`config.mk`:
```
export PLATFORM = asap7
export DESIGN_NAME = aes_wb_queue
export DESIGN_NICKNAME = d
export VERILOG_FILES = /design/src/rtl/aes_wb_queue.sv
export SDC_FILE = /design/constraint.sdc
export NUM_CORES = 1
export LEC_CHECK = 0
export ABC_AREA = 1
export BUFFER_PORTS_ARGS = -buffer_cell BUFx2_ASAP7_75t_R
export CORE_MARGIN = 1
export CORE_UTILIZATION = 62
export CORNER = BC
export CTS_CLUSTER_DIAMETER = 15
export DETAILED_ROUTE_END_ITERATION = 7
export PLACE_DENSITY = 0.85
export SKIP_CTS_REPAIR_TIMING = 1
export SYNTH_ARGS = -nofsm -noshare
export SYNTH_HDL_FRONTEND = slang
export SYNTH_SLANG_ARGS = --single-unit
```
`constraint.sdc`:
```
# times in ps, capacitances in fF
create_clock -name wb_clk_i -period 700 [get_ports wb_clk_i]
set_clock_uncertainty 5 [all_clocks]
set_input_delay 140 -clock wb_clk_i [delete_from_list [all_inputs] [get_ports wb_clk_i]]
set_output_delay 140 -clock wb_clk_i [all_outputs]
set_load 3 [all_outputs]
```
`src/rtl/aes_wb_queue.sv`:
```
// Wishbone slave that stages plaintext words, queues complete blocks for a cipher core and captures its results.
// Optional macro AES_WB_QUEUE_COUNT_EN adds a pop/result counter register at offset 0x04.
module aes_wb_queue #(
    parameter int          DATA_W    = 128,
    parameter int          DEPTH     = 4,
    parameter logic [31:0] BASE_ADDR = 32'h3000_0000
) (
    input  logic              wb_clk_i,
    input  logic              wb_rst_ni,
    input  logic              wbs_cyc_i,
    input  logic              wbs_stb_i,
    input  logic              wbs_we_i,
    input  logic [3:0]        wbs_sel_i,
    input  logic [31:0]       wbs_adr_i,
    input  logic [31:0]       wbs_dat_i,
    output logic              wbs_ack_o,
    output logic [31:0]       wbs_dat_o,
    output logic              core_valid_o,
    output logic [DATA_W-1:0] core_block_o,
    input  logic              core_ready_i,
    input  logic              core_result_valid_i,
    input  logic [DATA_W-1:0] core_result_i,
    output logic              irq_o
);
    localparam int WORDS = DATA_W / 32;
    localparam int IW    = (WORDS > 1) ? $clog2(WORDS) : 1;
    localparam int PW    = (DEPTH > 1) ? $clog2(DEPTH) : 1;
    localparam int CW    = PW + 1;
    localparam logic [IW-1:0] LAST = IW'(WORDS - 1);

    logic [DATA_W-1:0] mem [DEPTH];
    logic [PW-1:0]     wr_ptr;
    logic [PW-1:0]     rd_ptr;
    logic [CW-1:0]     count;
    logic [DATA_W-1:0] stage;
    logic [DATA_W-1:0] stage_d;
    logic [DATA_W-1:0] result;
    logic              out_valid;
    logic              irq_en;
    logic              overflow;
    logic              overrun;
    logic [31:0]       rdata;

    logic [7:0]    off;
    logic [IW-1:0] widx;
    logic hit, aligned, word_ok, is_ctrl, is_stage, is_res;
    logic access, wr, rd, ctrl_wr, flush, clr, st_wr, push, full, push_ok, drop, pop, pop_read;

    assign off     = wbs_adr_i[7:0];
    assign widx    = off[2 +: IW];
    assign hit     = (wbs_adr_i[31:8] == BASE_ADDR[31:8]);
    assign aligned = (off[1:0] == 2'b00);
    assign word_ok = ({1'b0, off[4:2]} < 4'(WORDS));
    assign is_ctrl = hit && (off == 8'h00);
    assign is_stage = hit && aligned && word_ok && (off[7:5] == 3'b001);
    assign is_res   = hit && aligned && word_ok && (off[7:5] == 3'b010);

    // A new access is only taken when ack is low, so strobes held high are acked every other cycle.
    assign access   = wbs_cyc_i && wbs_stb_i && !wbs_ack_o;
    assign wr       = access && wbs_we_i;
    assign rd       = access && !wbs_we_i;
    assign ctrl_wr  = wr && is_ctrl && wbs_sel_i[0];
    assign flush    = ctrl_wr && wbs_dat_i[1];
    assign clr      = ctrl_wr && wbs_dat_i[2];
    assign st_wr    = wr && is_stage;
    assign push     = st_wr && (widx == LAST);
    assign full     = (count == CW'(DEPTH));
    assign push_ok  = push && !full;
    assign drop     = push && full;
    assign pop      = core_valid_o && core_ready_i;
    assign pop_read = rd && is_res && (widx == LAST);

    assign core_block_o = mem[rd_ptr];

`ifdef AES_WB_QUEUE_COUNT_EN
    logic [15:0] pop_cnt;
    logic [15:0] res_cnt;

    always_ff @(posedge wb_clk_i) begin
        if (!wb_rst_ni || clr) begin
            pop_cnt <= '0;
            res_cnt <= '0;
        end else begin
            if (pop)
                pop_cnt <= pop_cnt + 16'd1;
            if (core_result_valid_i)
                res_cnt <= res_cnt + 16'd1;
        end
    end
`endif

    always_comb begin
        rdata = '0;
        if (hit && aligned && (off == 8'h00)) begin
            rdata[0]    = full;
            rdata[1]    = (count == '0);
            rdata[2]    = out_valid;
            rdata[3]    = irq_en;
            rdata[4]    = overflow;
            rdata[5]    = overrun;
            rdata[12:8] = 5'(count);
        end
`ifdef AES_WB_QUEUE_COUNT_EN
        if (hit && (off == 8'h04))
            rdata = {res_cnt, pop_cnt};
`endif
        if (is_res) begin
            for (int i = 0; i < WORDS; i++)
                if (widx == IW'(i))
                    rdata = result[32*i +: 32];
        end
    end

    // Merge the current write's byte lanes so a push on the last word carries that word too.
    always_comb begin
        stage_d = stage;
        for (int i = 0; i < WORDS; i++)
            for (int b = 0; b < 4; b++)
                if (st_wr && (widx == IW'(i)) && wbs_sel_i[b])
                    stage_d[32*i + 8*b +: 8] = wbs_dat_i[8*b +: 8];
    end

    always_ff @(posedge wb_clk_i) begin
        if (push_ok)
            mem[wr_ptr] <= stage_d;
    end

    always_ff @(posedge wb_clk_i) begin
        if (!wb_rst_ni) begin
            wbs_ack_o    <= 1'b0;
            wbs_dat_o    <= '0;
            wr_ptr       <= '0;
            rd_ptr       <= '0;
            count        <= '0;
            core_valid_o <= 1'b0;
            stage        <= '0;
            result       <= '0;
            out_valid    <= 1'b0;
            irq_en       <= 1'b0;
            overflow     <= 1'b0;
            overrun      <= 1'b0;
            irq_o        <= 1'b0;
        end else begin
            wbs_ack_o <= access;
            wbs_dat_o <= rd ? rdata : 32'h0;

            if (ctrl_wr)
                irq_en <= wbs_dat_i[0];

            if (clr) begin
                overflow <= 1'b0;
                overrun  <= 1'b0;
            end
            if (drop)
                overflow <= 1'b1;
            if (core_result_valid_i && out_valid && !pop_read && !flush)
                overrun <= 1'b1;

            if (flush) begin
                wr_ptr       <= '0;
                rd_ptr       <= '0;
                count        <= '0;
                core_valid_o <= 1'b0;
                stage        <= '0;
            end else begin
                wr_ptr <= wr_ptr + PW'(push_ok);
                rd_ptr <= rd_ptr + PW'(pop);
                count  <= count + CW'(push_ok) - CW'(pop);
                // Valid excludes this cycle's push, so it rises one edge after a push into an empty queue.
                core_valid_o <= ((count - CW'(pop)) != '0);
                if (st_wr)
                    stage <= stage_d;
            end

            if (core_result_valid_i) begin
                result    <= core_result_i;
                out_valid <= 1'b1;
            end else if (pop_read || flush) begin
                out_valid <= 1'b0;
            end

            irq_o <= irq_en && out_valid;
        end
    end

endmodule
```
[Word level (Yosys, flattened, before mapping)]
Memory sizes are Yosys's and may differ from the RTL's. A register that Yosys moved wholly into a read port is not among the register bits.
Index checks and enable logic that the tools add are counted.
W data, S select, Z words.
Storage, ports and cells
  RAM bits: 512
  output and inout port bits: 163
  register bits after elaboration: 302
  memories: 1
Cells by class
  multiplexer cells: 31
  order comparisons: 1
  bitwise gates (word level): 1
  eq/ne operators: 7
  $add $sub $neg: 5
  reduce and logical (&&, ||, !) cells: 61
Memories
  mem: depth 4, bits a word 128, rd ports 1, clocked after memory_dff 1, write ports 1, line 31  | logic [DATA_W-1:0] mem [DEPTH];
Operator list (number)
  $mux W32: 4
  $mux W8: 16
  $logic_and A1 B1 Y1: 44
  $eq A24 B22 Y1 const B: 1
  $mux W13: 1
  $logic_not A8 Y1: 1
  $mux W1: 7
  $mux W6: 1
  $reduce_bool A2 Y1: 3
  $sub A3 B1 Y3: 2
  $logic_not A1 Y1: 5
  $add A2 B1 Y2: 2
  $eq A2 B2 Y1 const B: 2
  $logic_not A2 Y1: 2
  $add A3 B1 Y3: 1
  $eq A3 B1 Y1 const B: 1
  $eq A3 B2 Y1 const B: 1
  $eq A3 B3 Y1 const B: 1
  $logic_not A3 Y1: 1
  $lt A3 B3 Y1 const B: 1
  $mux W3: 1
  $reduce_and A3 Y1: 1
  $reduce_bool A3 Y1: 1
  $eq A2 B1 Y1 const B: 1
  other kinds (5): 5

[Logic depth before layout (Yosys ltp)]
Gate-level depths: netlist of the first run.
  word-level depth: 10
  depth in mapped cells: 14
  depth with buffers taken out: 12

[Worst setup path before layout of the first run]
OpenSTA, ideal clock, no wires.
  path type: input -> register
  start: input wbs_adr_i[29]
  end: memory mem[2][105]
  library setup time: 15.4 ps
  data arrival time: 320.0 ps
  required time: 679.6 ps
  slack: 359.6 ps
  cell stages on the path: 14
  path buffers: 2
  path through: INVx1 NOR2x1 NAND2x1 NOR2x1 NAND2x1 NOR2x1 NAND2x1 NOR2x1 NAND2x2 NOR2x2 BUFx3 BUFx2 OR2x2 NAND2x1
Between the ends
  longest elaborated chain between the ends: 9
  elaborated cells between the ends (all ways): 11
Ends and longest elaborated chain
  start: declaration: line 14  | input logic [31:0] wbs_adr_i,
  $eq A24 B22 Y1 *: line 51  | assign hit = (wbs_adr_i[31:8] == BASE_ADDR[31:8]);
  $logic_and A1 B1 Y1 * (3 in series): line 55  | assign is_stage = hit && aligned && word_ok && (off[7:5] == 3'b001);
  $logic_and A1 B1 Y1 *: line 65  | assign st_wr = wr && is_stage;
  $logic_and A1 B1 Y1 *: line 66, 119
  $logic_and A1 B1 Y1: line 68  | assign push_ok = push && !full;
  $mux W1: line 124  | if (push_ok)
  $mux W1 (not written as such): line 125  | mem[wr_ptr] <= stage_d;
  end: declaration: line 31
Every way passes the cells marked *; elsewhere a longest branch is shown, timed or not.

==> flow_metrics.env, run 1 <==
export IMPL_status="finished clean"
export IMPL_synth_fp_nets=5178
export IMPL_stdcell_area_sq_um=644
export IMPL_cp_data_arrival_time_ps=406
export IMPL_relSlewSlack_pct=9.02
export IMPL_yosysWarnings=1
export IMPL_clk_latency_ps=81
export IMPL_syn2layout_area_growth_pct=5.46
export IMPL_cts_buffers=41
export IMPL_synth_seq_area_share_pct=38.9
export IMPL_routabilityCongestion=0.573
export IMPL_synth_area_leaders="DFFHQNx1 (39%), NAND2x1 (20%), AO21x1 (7.7%)"
export IMPL_cp_max_fo=75
export IMPL_drive_gt1_share_pct=21.7
export IMPL_io_pins=366
export IMPL_fin_nets=5282
export IMPL_cp_start_kind="flip-flop"
export IMPL_tns_ps=0
export IMPL_path_cells="INVx3, BUFx6f, AO21x1, AO21x1, NAND2x1, BUFx2"
export IMPL_antenna_cells=0
export IMPL_setup_viol=0
export IMPL_clockBufferDepth=3
export IMPL_clk_pin_slew_ps=15
export IMPL_start_util_pct=62.8
export IMPL_async_flop_share_pct=0
export IMPL_dpl_instance_area_sq_um=625
export IMPL_rsz0062_at_grt="false"
export IMPL_viasPerCell=7.44
export IMPL_peakVddDrop_uv=2680
export IMPL_dp_hpwl_um=8610
export IMPL_synth_common_cells="NAND2x1 (1367), DFFHQNx1 (814), INVx1 (559)"
export IMPL_rows=115
export IMPL_yosysTopAreaCell="DFFHQNx1"
export IMPL_cts_max_level=2
export IMPL_grt_pass1_vias=37169
export IMPL_ys_seq_elements=814
export IMPL_io_buffers=365
export IMPL_power_density_nw_per_um2=5830
export IMPL_synth_cell_area_sq_um=611
export IMPL_grt_pass1_wl_um=20000
export IMPL_r2r_cells=6
export IMPL_final_max_slew_viol_count=0
export IMPL_grtUsageTotal_pct=14.0
export IMPL_worstHoldPathType="flip-flop to flip-flop"
export IMPL_via_count=40173
export IMPL_leakage_uw=0.427
export IMPL_period_share_pct=78.7
export IMPL_ant_nets=0
export IMPL_synth_most_common_cell="NAND2x1"
export IMPL_grt_max_degree=130
export IMPL_drcViolationCount=0
export IMPL_routed_wl_um=13200
export IMPL_clock_fmax_ghz=1.81
export IMPL_die_w_um=33.4
export IMPL_coreArea_sq_um=972
export IMPL_worstSetupPathType="flip-flop to primary output"
export IMPL_synth_main_ff_cell="DFFHQNx1"
export IMPL_die_area_sq_um=1110
export IMPL_drtPass1Iterations=6
export IMPL_syn_avg_cell_area_sq_um=0.123
export IMPL_drtIter0Drc=747
export IMPL_synth_top_area_share_pct=38.9
export IMPL_crit_path_end_kind="primary output"
export IMPL_cts_tree="built"
export IMPL_ys_types=33
export IMPL_crit_top_cell="AO21x1"
export IMPL_synthCells=4974
export IMPL_finalCriticalPeriod_ps=551
export IMPL_drv_cap=0
export IMPL_cp_required_ps=555
export IMPL_cts_sinks=814
export IMPL_hold_path_depth=1
export IMPL_overflow=0
export IMPL_ctsRootBufferMaster="BUFx8"
export IMPL_critPathMaxStageDelay_ps=85
export IMPL_wl_per_cell_um=2.44
export IMPL_tightest_slew_ps=291
export IMPL_die_h_um=33.4
export IMPL_final_hold_viol_count=0
export IMPL_slowest_stage="DFFHQNx3"
per-stage QoR:
step | hold slack [ps] | power, uW | util [%] | worst slack (ps) | instances
after CTS | 27.2 | 3760 | 66.2 | 156 | 5399
after detailed placement | 30.1 | 2470 | 64.3 | 213 | 5323
after global placement | 31.0 | 2470 | 64.3 | 219 | 5323
final | 27.9 | 3760 | 66.2 | 149 | 5399
after floorplan | 29.0 | 2310 | - | 360 | 4974
after global routing | 28.4 | 3830 | 66.2 | 144 | 5399
power by group:
part           internal, uW  total (uW)  switching [uW]  leakage, uW
Combinational           256         616             359        0.285
Sequential             1770        1790            19.0        0.123
Clock                   705        1350             644       0.0181
Total                  2730        3760            1020        0.427
state kept, by name, indices dropped and copies added (netlist names), 2 cells and up:
signal	flops
result	128
wr_ptr	2
stage	128
wbs_dat_o	32
rd_ptr	2
count	3
mem	512
worst paths after layout:
| path | startpoint | to | slack [ps] |
|---|---|---|---|
| max reg2reg | wr_ptr[1]$_SDFF_PP0_ | mem[2][52]$_DFFE_PP_ | 250 |
| max | rd_ptr[0]$_SDFF_PP0_ | core_block_o[83] | 149 |
| min reg2reg | overflow$_SDFFE_PN0P_ | wbs_dat_o[4]$_SDFF_PN0_ | 28 |
| min | overflow$_SDFFE_PN0P_ | wbs_dat_o[4]$_SDFF_PN0_ | 28 |
routing by layer:
metal  GRT usage, %  wire, um  share of wire [%]
M7                0         0                  0
M6                0         0                  0
M5             1.75       245                1.9
M4             4.29      1880                 14
M3             29.6      6560                 50
M2             32.2      4500                 34
worst max-delay path, delay by kind of cell, from the launching register on:
family	cells	cell delay, ps
flip-flops	1	85
AO/OA/AOI/OAI	2	49
buffers and inverters	3	133
AND/OR/NAND/NOR	1	9
logic make-up (layout without fill, tap and decap cells):
group                      count (synthesis)  count (layout)  synth area share (%)
xor gates and xnor gates                   4               4                 0.105
and+or+nand+nor                         2121            2121                  34.1
buffers and inverters                    928            1065                  8.70
adders and majority gates                  1               1                0.0334
DFF                                      814             814                  38.9
AOI/OAI and AO/OA                       1106            1106                  18.2
final cells by class:
class                   count  area [sq um]
fillers                  5097           328
multi-input cells        3232           321
flip-flops and latches    814           237
repair buffers            430          33.6
inverters                 559          24.5
clock buffers              64          17.1
well taps                 288          8.40
clock inverters            12          2.23
placed cells by master (no fill, tap or decap), drive strengths merged:
cell | Yosys | final
AND2 | 12 | 12
CKINVDC | 0 | 4
AO21 | 535 | 535
NOR3 | 260 | 260
AND3 | 10 | 10
NAND3 | 9 | 9
AND4 | 2 | 2
OR2 | 256 | 256
AOI22 | 2 | 2
NOR2 | 198 | 198
AO221 | 7 | 7
BUF | 369 | 494
DFFHQN | 814 | 814
AO32 | 1 | 1
OR3 | 1 | 1
OR4 | 1 | 1
AO22 | 29 | 29
XNOR2 | 1 | 1
FA | 1 | 1
OA211 | 50 | 50
OAI21 | 132 | 132
AOI21 | 135 | 135
AND5 | 1 | 1
NAND2 | 1371 | 1371
OAI22 | 1 | 1
OA21 | 214 | 214
XOR2 | 3 | 3
INV | 559 | 567
Note: power is estimated with default switching activity, not from simulation.
==> inputs of run 2 (changes only) <==
--- a/config.mk
+++ b/config.mk
@@ -8,11 +8,11 @@
 export ABC_AREA = 1
 export BUFFER_PORTS_ARGS = -buffer_cell BUFx2_ASAP7_75t_R
 export CORE_MARGIN = 1
-export CORE_UTILIZATION = 62
+export CORE_UTILIZATION = 61
 export CORNER = BC
 export CTS_CLUSTER_DIAMETER = 15
 export DETAILED_ROUTE_END_ITERATION = 7
-export PLACE_DENSITY = 0.85
+export PLACE_DENSITY = 0.84
 export SKIP_CTS_REPAIR_TIMING = 1
 export SYNTH_ARGS = -nofsm -noshare
 export SYNTH_HDL_FRONTEND = slang
==> constraint.sdc (replaced) <==
# times in ps, capacitances in fF
create_clock -name wb_clk_i -period 522 [get_ports wb_clk_i]
set_clock_uncertainty 5 [all_clocks]
set_input_delay 104.4 -clock wb_clk_i [delete_from_list [all_inputs] [get_ports wb_clk_i]]
set_output_delay 104.4 -clock wb_clk_i [all_outputs]
set_load 3 [all_outputs]
==> flow_metrics.env, run 2 (same netlist as run 1, synthesis figures left out) <==
export IMPL_status="complete, but fails checks"
export IMPL_violations="slew limit"
export IMPL_grt_busiest_layer="M2"
export IMPL_critPathBufInv=3
export IMPL_finalCriticalPeriod_ps=484
export IMPL_die_h_um=33.6
export IMPL_clock_fmax_ghz=2.07
export IMPL_overflow=0
export IMPL_p_int_uw=3670
export IMPL_wl_per_cell_um=2.44
export IMPL_syn2layout_area_growth_pct=5.80
export IMPL_cp_start_kind="flip-flop"
export IMPL_power_density_nw_per_um2=7770
export IMPL_multiInputGateArea_sq_um=321
export IMPL_use_m4_pct=4.05
export IMPL_rsz0062_at_grt="false"
export IMPL_cts_buffers=41
export IMPL_cts_sinks=814
export IMPL_setup_ws_ps=37.8
export IMPL_peakVddDrop_uv=5860
export IMPL_dp_cells=5339
export IMPL_crit_top_cell="AO21x1"
export IMPL_crit_family="buffers and inverters"
export IMPL_final_common_cell="NAND2x1"
export IMPL_io_buffers=365
export IMPL_io_pins=366
export IMPL_clk_latency_ps=82
export IMPL_worstHoldPathType="flip-flop to flip-flop"
export IMPL_rows=116
export IMPL_grt_util_m3_pct=28.7
export IMPL_die_w_um=33.6
export IMPL_clk_pin_slew_ps=16
export IMPL_fin_cells=5412
export IMPL_worstSetupPathType="flip-flop to primary output"
export IMPL_drtPass1Iterations=4
export IMPL_routabilityCongestion=0.577
export IMPL_cts_max_level=2
export IMPL_fin_nets=5295
export IMPL_regMostFlops="mem"
export IMPL_dp_hpwl_um=8680
export IMPL_die_area_sq_um=1130
export IMPL_path_cells="INVx3, BUFx3, AO21x1, AO21x1, NAND2x1, BUFx2"
export IMPL_grtUsageTotal_pct=13.7
export IMPL_drtIter0Drc=797
export IMPL_clockBufferDepth=3
export IMPL_drive_gt1_share_pct=21.8
export IMPL_cts_tree="built"
export IMPL_tightest_slew_ps=356
export IMPL_relSlewSlack_pct=-11.2
export IMPL_swShare_pct=27.0
export IMPL_fillers=5055
export IMPL_coreArea_sq_um=989
export IMPL_cp_max_fo=45
export IMPL_ctsRootBufferMaster="BUFx8"
export IMPL_layout_cells_most_common_list="NAND2x1 (1366), DFFHQNx1 (811), INVx1 (556)"
export IMPL_tns_ps=0
export IMPL_combPwrFrac_pct=16.5
export IMPL_routed_wl_um=13200
export IMPL_grt_pass1_wl_um=20100
export IMPL_ant_nets=0
export IMPL_p_clk_share_pct=35.6
export IMPL_crit_path_end_kind="primary output"
export IMPL_start_util_pct=61.7
export IMPL_cp_required_ps=413
export IMPL_cp_data_arrival_time_ps=375
export IMPL_final_hold_viol_count=0
export IMPL_viasPerCell=7.46
export IMPL_largestRegisters="mem: 512 flops, result: 128 flops, stage: 128 flops"
export IMPL_grt_util_m2_pct=31.7
export IMPL_power_switching_uw=1360
export IMPL_ff_latch_area_sq_um=237
export IMPL_grt_pass1_vias=37249
export IMPL_grt_max_degree=132
export IMPL_via_count=40360
export IMPL_final_max_slew_viol_count=41
export IMPL_drv_cap=0
export IMPL_dp_slack_ps=90.3
export IMPL_leakage_uw=0.431
export IMPL_period_share_pct=92.8
export IMPL_drcViolationCount=0
export IMPL_p_seq_share_pct=47.9
export IMPL_slowest_stage="DFFHQNx3"
export IMPL_antenna_cells=0
export IMPL_largest_register_ffs=512
export IMPL_critPathMaxStageDelay_ps=88
export IMPL_setup_viol=0
==> run 2: cell types whose count changed in the layout (fill, tap and decap cells not counted), moves of 2 or more <==
cell	before	now
CKINVDCx6p67	2	0
INVx3	6	10
BUFx12	8	6
CKINVDCx12	2	0
INVx5	4	0
BUFx24	4	8
BUFx6f	23	37
BUFx3	42	38
==> run 2: stage by stage <==
stage / hold WS [ps] / utilization (%) / total power, uW / area, sq um
after CTS: 25.0 / 65.3 / 5020 / 646
after global routing: 26.0 / 65.3 / 5110 / 646
final: 24.5 / 65.3 / 5020 / 646
after floorplan: 29.0 / - / 3090 / 611
after detailed placement: 30.7 / 63.5 / 3310 / 628
after global placement: 30.5 / 63.5 / 3310 / 628
==> run 2: metal layers <==
layer	part of all wire (%)	routed length (um)
M7	0	0
M4	13	1770
M5	2.1	282
M3	50	6560
M6	0.015	2
M2	35	4580
==> run 2: layout make-up <==
class | count | area share (%)
Sequential cell | 814 | 36.7
Clock inverter | 11 | 0.210
Inverter | 559 | 3.80
Timing Repair Buffer | 443 | 5.67
Tap cell | 291 | 1.31
Clock buffer | 62 | 2.62
Multi-Input combinational cell | 3232 | 49.6
==> run 2: worst paths after layout <==
path | from | end | slack, ps | cells past startpoint
setup / recovery | rd_ptr[0]$_SDFF_PP0_ | core_block_o[114] | 38 | 6
hold / removal | overflow$_SDFFE_PN0P_ | wbs_dat_o[4]$_SDFF_PN0_ | 25 | 1
setup reg to reg | wr_ptr[1]$_SDFF_PP0_ | mem[2][107]$_DFFE_PP_ | 181 | 6
hold reg to reg | overflow$_SDFFE_PN0P_ | wbs_dat_o[4]$_SDFF_PN0_ | 25 | 1
==> run 2: power groups by stage <==
stage	registers, uW	clock network, uW	logic, uW
floorplan	2480	0	615
CTS	2410	1790	826
detailed placement	2490	0	824
global route	2400	1850	858
finish	2410	1790	828
global placement	2490	0	823
==> inputs of run 3 (changes only) <==
--- a/config.mk
+++ b/config.mk
@@ -12,7 +12,8 @@
 export CORNER = BC
 export CTS_CLUSTER_DIAMETER = 15
 export DETAILED_ROUTE_END_ITERATION = 7
-export PLACE_DENSITY = 0.84
+export PLACE_DENSITY_LB_ADDON = 0.12
+export RECOVER_POWER = 25
 export SKIP_CTS_REPAIR_TIMING = 1
 export SYNTH_ARGS = -nofsm -noshare
 export SYNTH_HDL_FRONTEND = slang
==> flow_metrics.env, run 3 (same netlist as run 1, synthesis figures left out) <==
export IMPL_peakVddDrop_uv=3930
export IMPL_regMostFlops="mem"
export IMPL_stdcell_area_sq_um=645
export IMPL_largest_register_ffs=512
export IMPL_setup_viol=0
export IMPL_crit_path_end_kind="primary output"
export IMPL_antenna_cells=0
export IMPL_p_seq_share_pct=48.4
export IMPL_worstHoldPathType="flip-flop to flip-flop"
export IMPL_syn2layout_area_growth_pct=5.55
export IMPL_p_int_uw=3630
export IMPL_clockBufferDepth=3
export IMPL_via_count=40168
export IMPL_leakage_uw=0.429
export IMPL_drtIter0Drc=693
export IMPL_rsz0062_at_grt="false"
export IMPL_cts_sinks=814
export IMPL_relSlewSlack_pct=-31.3
export IMPL_power_switching_uw=1340
export IMPL_wl_m3_um=6480
export IMPL_clk_latency_ps=79
export IMPL_cts_buffers=42
export IMPL_fillers=5525
export IMPL_largestRegisters="mem: 512 flops, result: 128 flops, stage: 128 flops"
export IMPL_drtPass1Iterations=5
export IMPL_viasPerCell=7.41
export IMPL_cp_start_kind="flip-flop"
export IMPL_ant_nets=0
export IMPL_cp_required_ps=413
export IMPL_startpoint="rd_ptr[0]$_SDFF_PP0_"
export IMPL_ff_latch_area_sq_um=237
export IMPL_final_hold_viol_count=0
export IMPL_grt_pass1_wl_um=20200
export IMPL_drv_cap=1
export IMPL_dp_hpwl_um=8870
export IMPL_dp_cells=5351
export IMPL_period_share_pct=88.1
export IMPL_tightest_slew_ps=420
export IMPL_io_pins=366
export IMPL_overflow=0
export IMPL_die_h_um=33.6
export IMPL_grt_max_degree=132
export IMPL_start_util_pct=61.7
export IMPL_die_w_um=33.6
export IMPL_dp_slack_ps=86.8
export IMPL_finalCriticalPeriod_ps=460
export IMPL_p_clk_share_pct=34.9
export IMPL_multiInputGateArea_sq_um=321
export IMPL_setup_ws_ps=62.3
export IMPL_status="complete, but fails checks"
export IMPL_cp_max_fo=87
export IMPL_io_buffers=365
export IMPL_grtUsageTotal_pct=13.9
export IMPL_fin_cells=5423
export IMPL_cts_tree="built"
export IMPL_regToRegStartpoint="wbs_ack_o$_SDFF_PN0_"
export IMPL_wl_m4_um=1600
export IMPL_cp_data_arrival_time_ps=350
export IMPL_clk_pin_slew_ps=14
export IMPL_coreArea_sq_um=989
export IMPL_rows=116
export IMPL_clock_fmax_ghz=2.18
export IMPL_hold_start="overflow$_SDFFE_PN0P_"
export IMPL_dpl_instance_area_sq_um=628
export IMPL_drcViolationCount=0
export IMPL_worstSetupPathType="flip-flop to primary output"
export IMPL_layout_cells_most_common_list="NAND2x1 (1368), DFFHQNx1 (811), INVx1 (556)"
export IMPL_violations="capacitance limit, slew limit"
export IMPL_r2r_slack_ps=147
export IMPL_power_density_nw_per_um2=7700
export IMPL_combPwrFrac_pct=16.7
export IMPL_ctsRootBufferMaster="BUFx8"
export IMPL_grt_pass1_vias=36083
export IMPL_final_max_slew_viol_count=132
export IMPL_wl_m2_um=5040
export IMPL_routed_wl_um=13400
export IMPL_drive_gt1_share_pct=22.0
export IMPL_swShare_pct=26.9
export IMPL_tns_ps=0
export IMPL_fin_nets=5308
export IMPL_wl_per_cell_um=2.48
export IMPL_cts_max_level=2
export IMPL_die_area_sq_um=1130
export IMPL_final_common_cell="NAND2x1"
export IMPL_routabilityCongestion=0.560
run 3: changes by cell type in the layout (fill, tap and decap cells not counted):
cell        delta
INVx8          -1
BUFx6f         -6
CKINVDCx16     -1
INVx3          -4
INVx6          -1
BUFx4f         +7
NAND2x1        +2
BUFx2          +7
BUFx12         -1
BUFx3         +15
BUFx16f        +2
BUFx24         -6
NAND2x2        -2
run 3: area by class of cell:
class,count,area share (%)
Tap cell,291,1.32
Timing Repair Buffer,455,5.62
Inverter,559,3.81
Clock inverter,4,0.0565
Sequential cell,814,36.8
Multi-Input combinational cell,3232,49.7
Clock buffer,68,2.63
run 3: per-stage QoR:
step           total power [uW]  utilization, %  hold WS, ps
6_report                   4970            65.2         26.0
5_1_grt                    5070            65.2         26.5
4_1_cts                    4970            65.2         25.4
3_5_place_dp               3310            63.5         31.6
3_3_place_gp               3310            63.5         32.2
2_1_floorplan              3090               -         29.0
run 3: path summary, 6_finish.rpt:
kind                                  end  cells past startpoint
hold reg to reg   wbs_dat_o[4]$_SDFF_PN0_                      1
hold / removal    wbs_dat_o[4]$_SDFF_PN0_                      1
setup reg to reg     mem[1][89]$_DFFE_PP_                      9
setup / recovery         core_block_o[92]                      5
run 3: routing by layer:
| metal | GRT usage, % | vias to the layer above | part of all wire (%) |
|---|---|---|---|
| M1 | - | 15767 | - |
| M2 | 33.1 | 21750 | 38 |
| M3 | 28.0 | 2365 | 48 |
| M4 | 4.31 | 280 | 12 |
| M5 | 2.31 | 4 | 2.3 |
| M6 | 0 | 2 | 0 |
| M7 | 0 | - | 0 |
run 3: worst max-delay path: stages, from the launching register on:
cell      delay (ps)
DFFHQNx3          77
BUFx6f            33
AO21x1            40
AO21x1            18
NAND2x1           11
BUFx2             18
run 3: power groups by stage:
stage / Combinational [uW] / Clock, uW / Sequential (uW)
after floorplan: 615 / 0 / 2480
after detailed placement: 825 / 0 / 2480
final: 830 / 1730 / 2400
after global placement: 826 / 0 / 2480
after global routing: 864 / 1800 / 2400
after CTS: 828 / 1740 / 2410
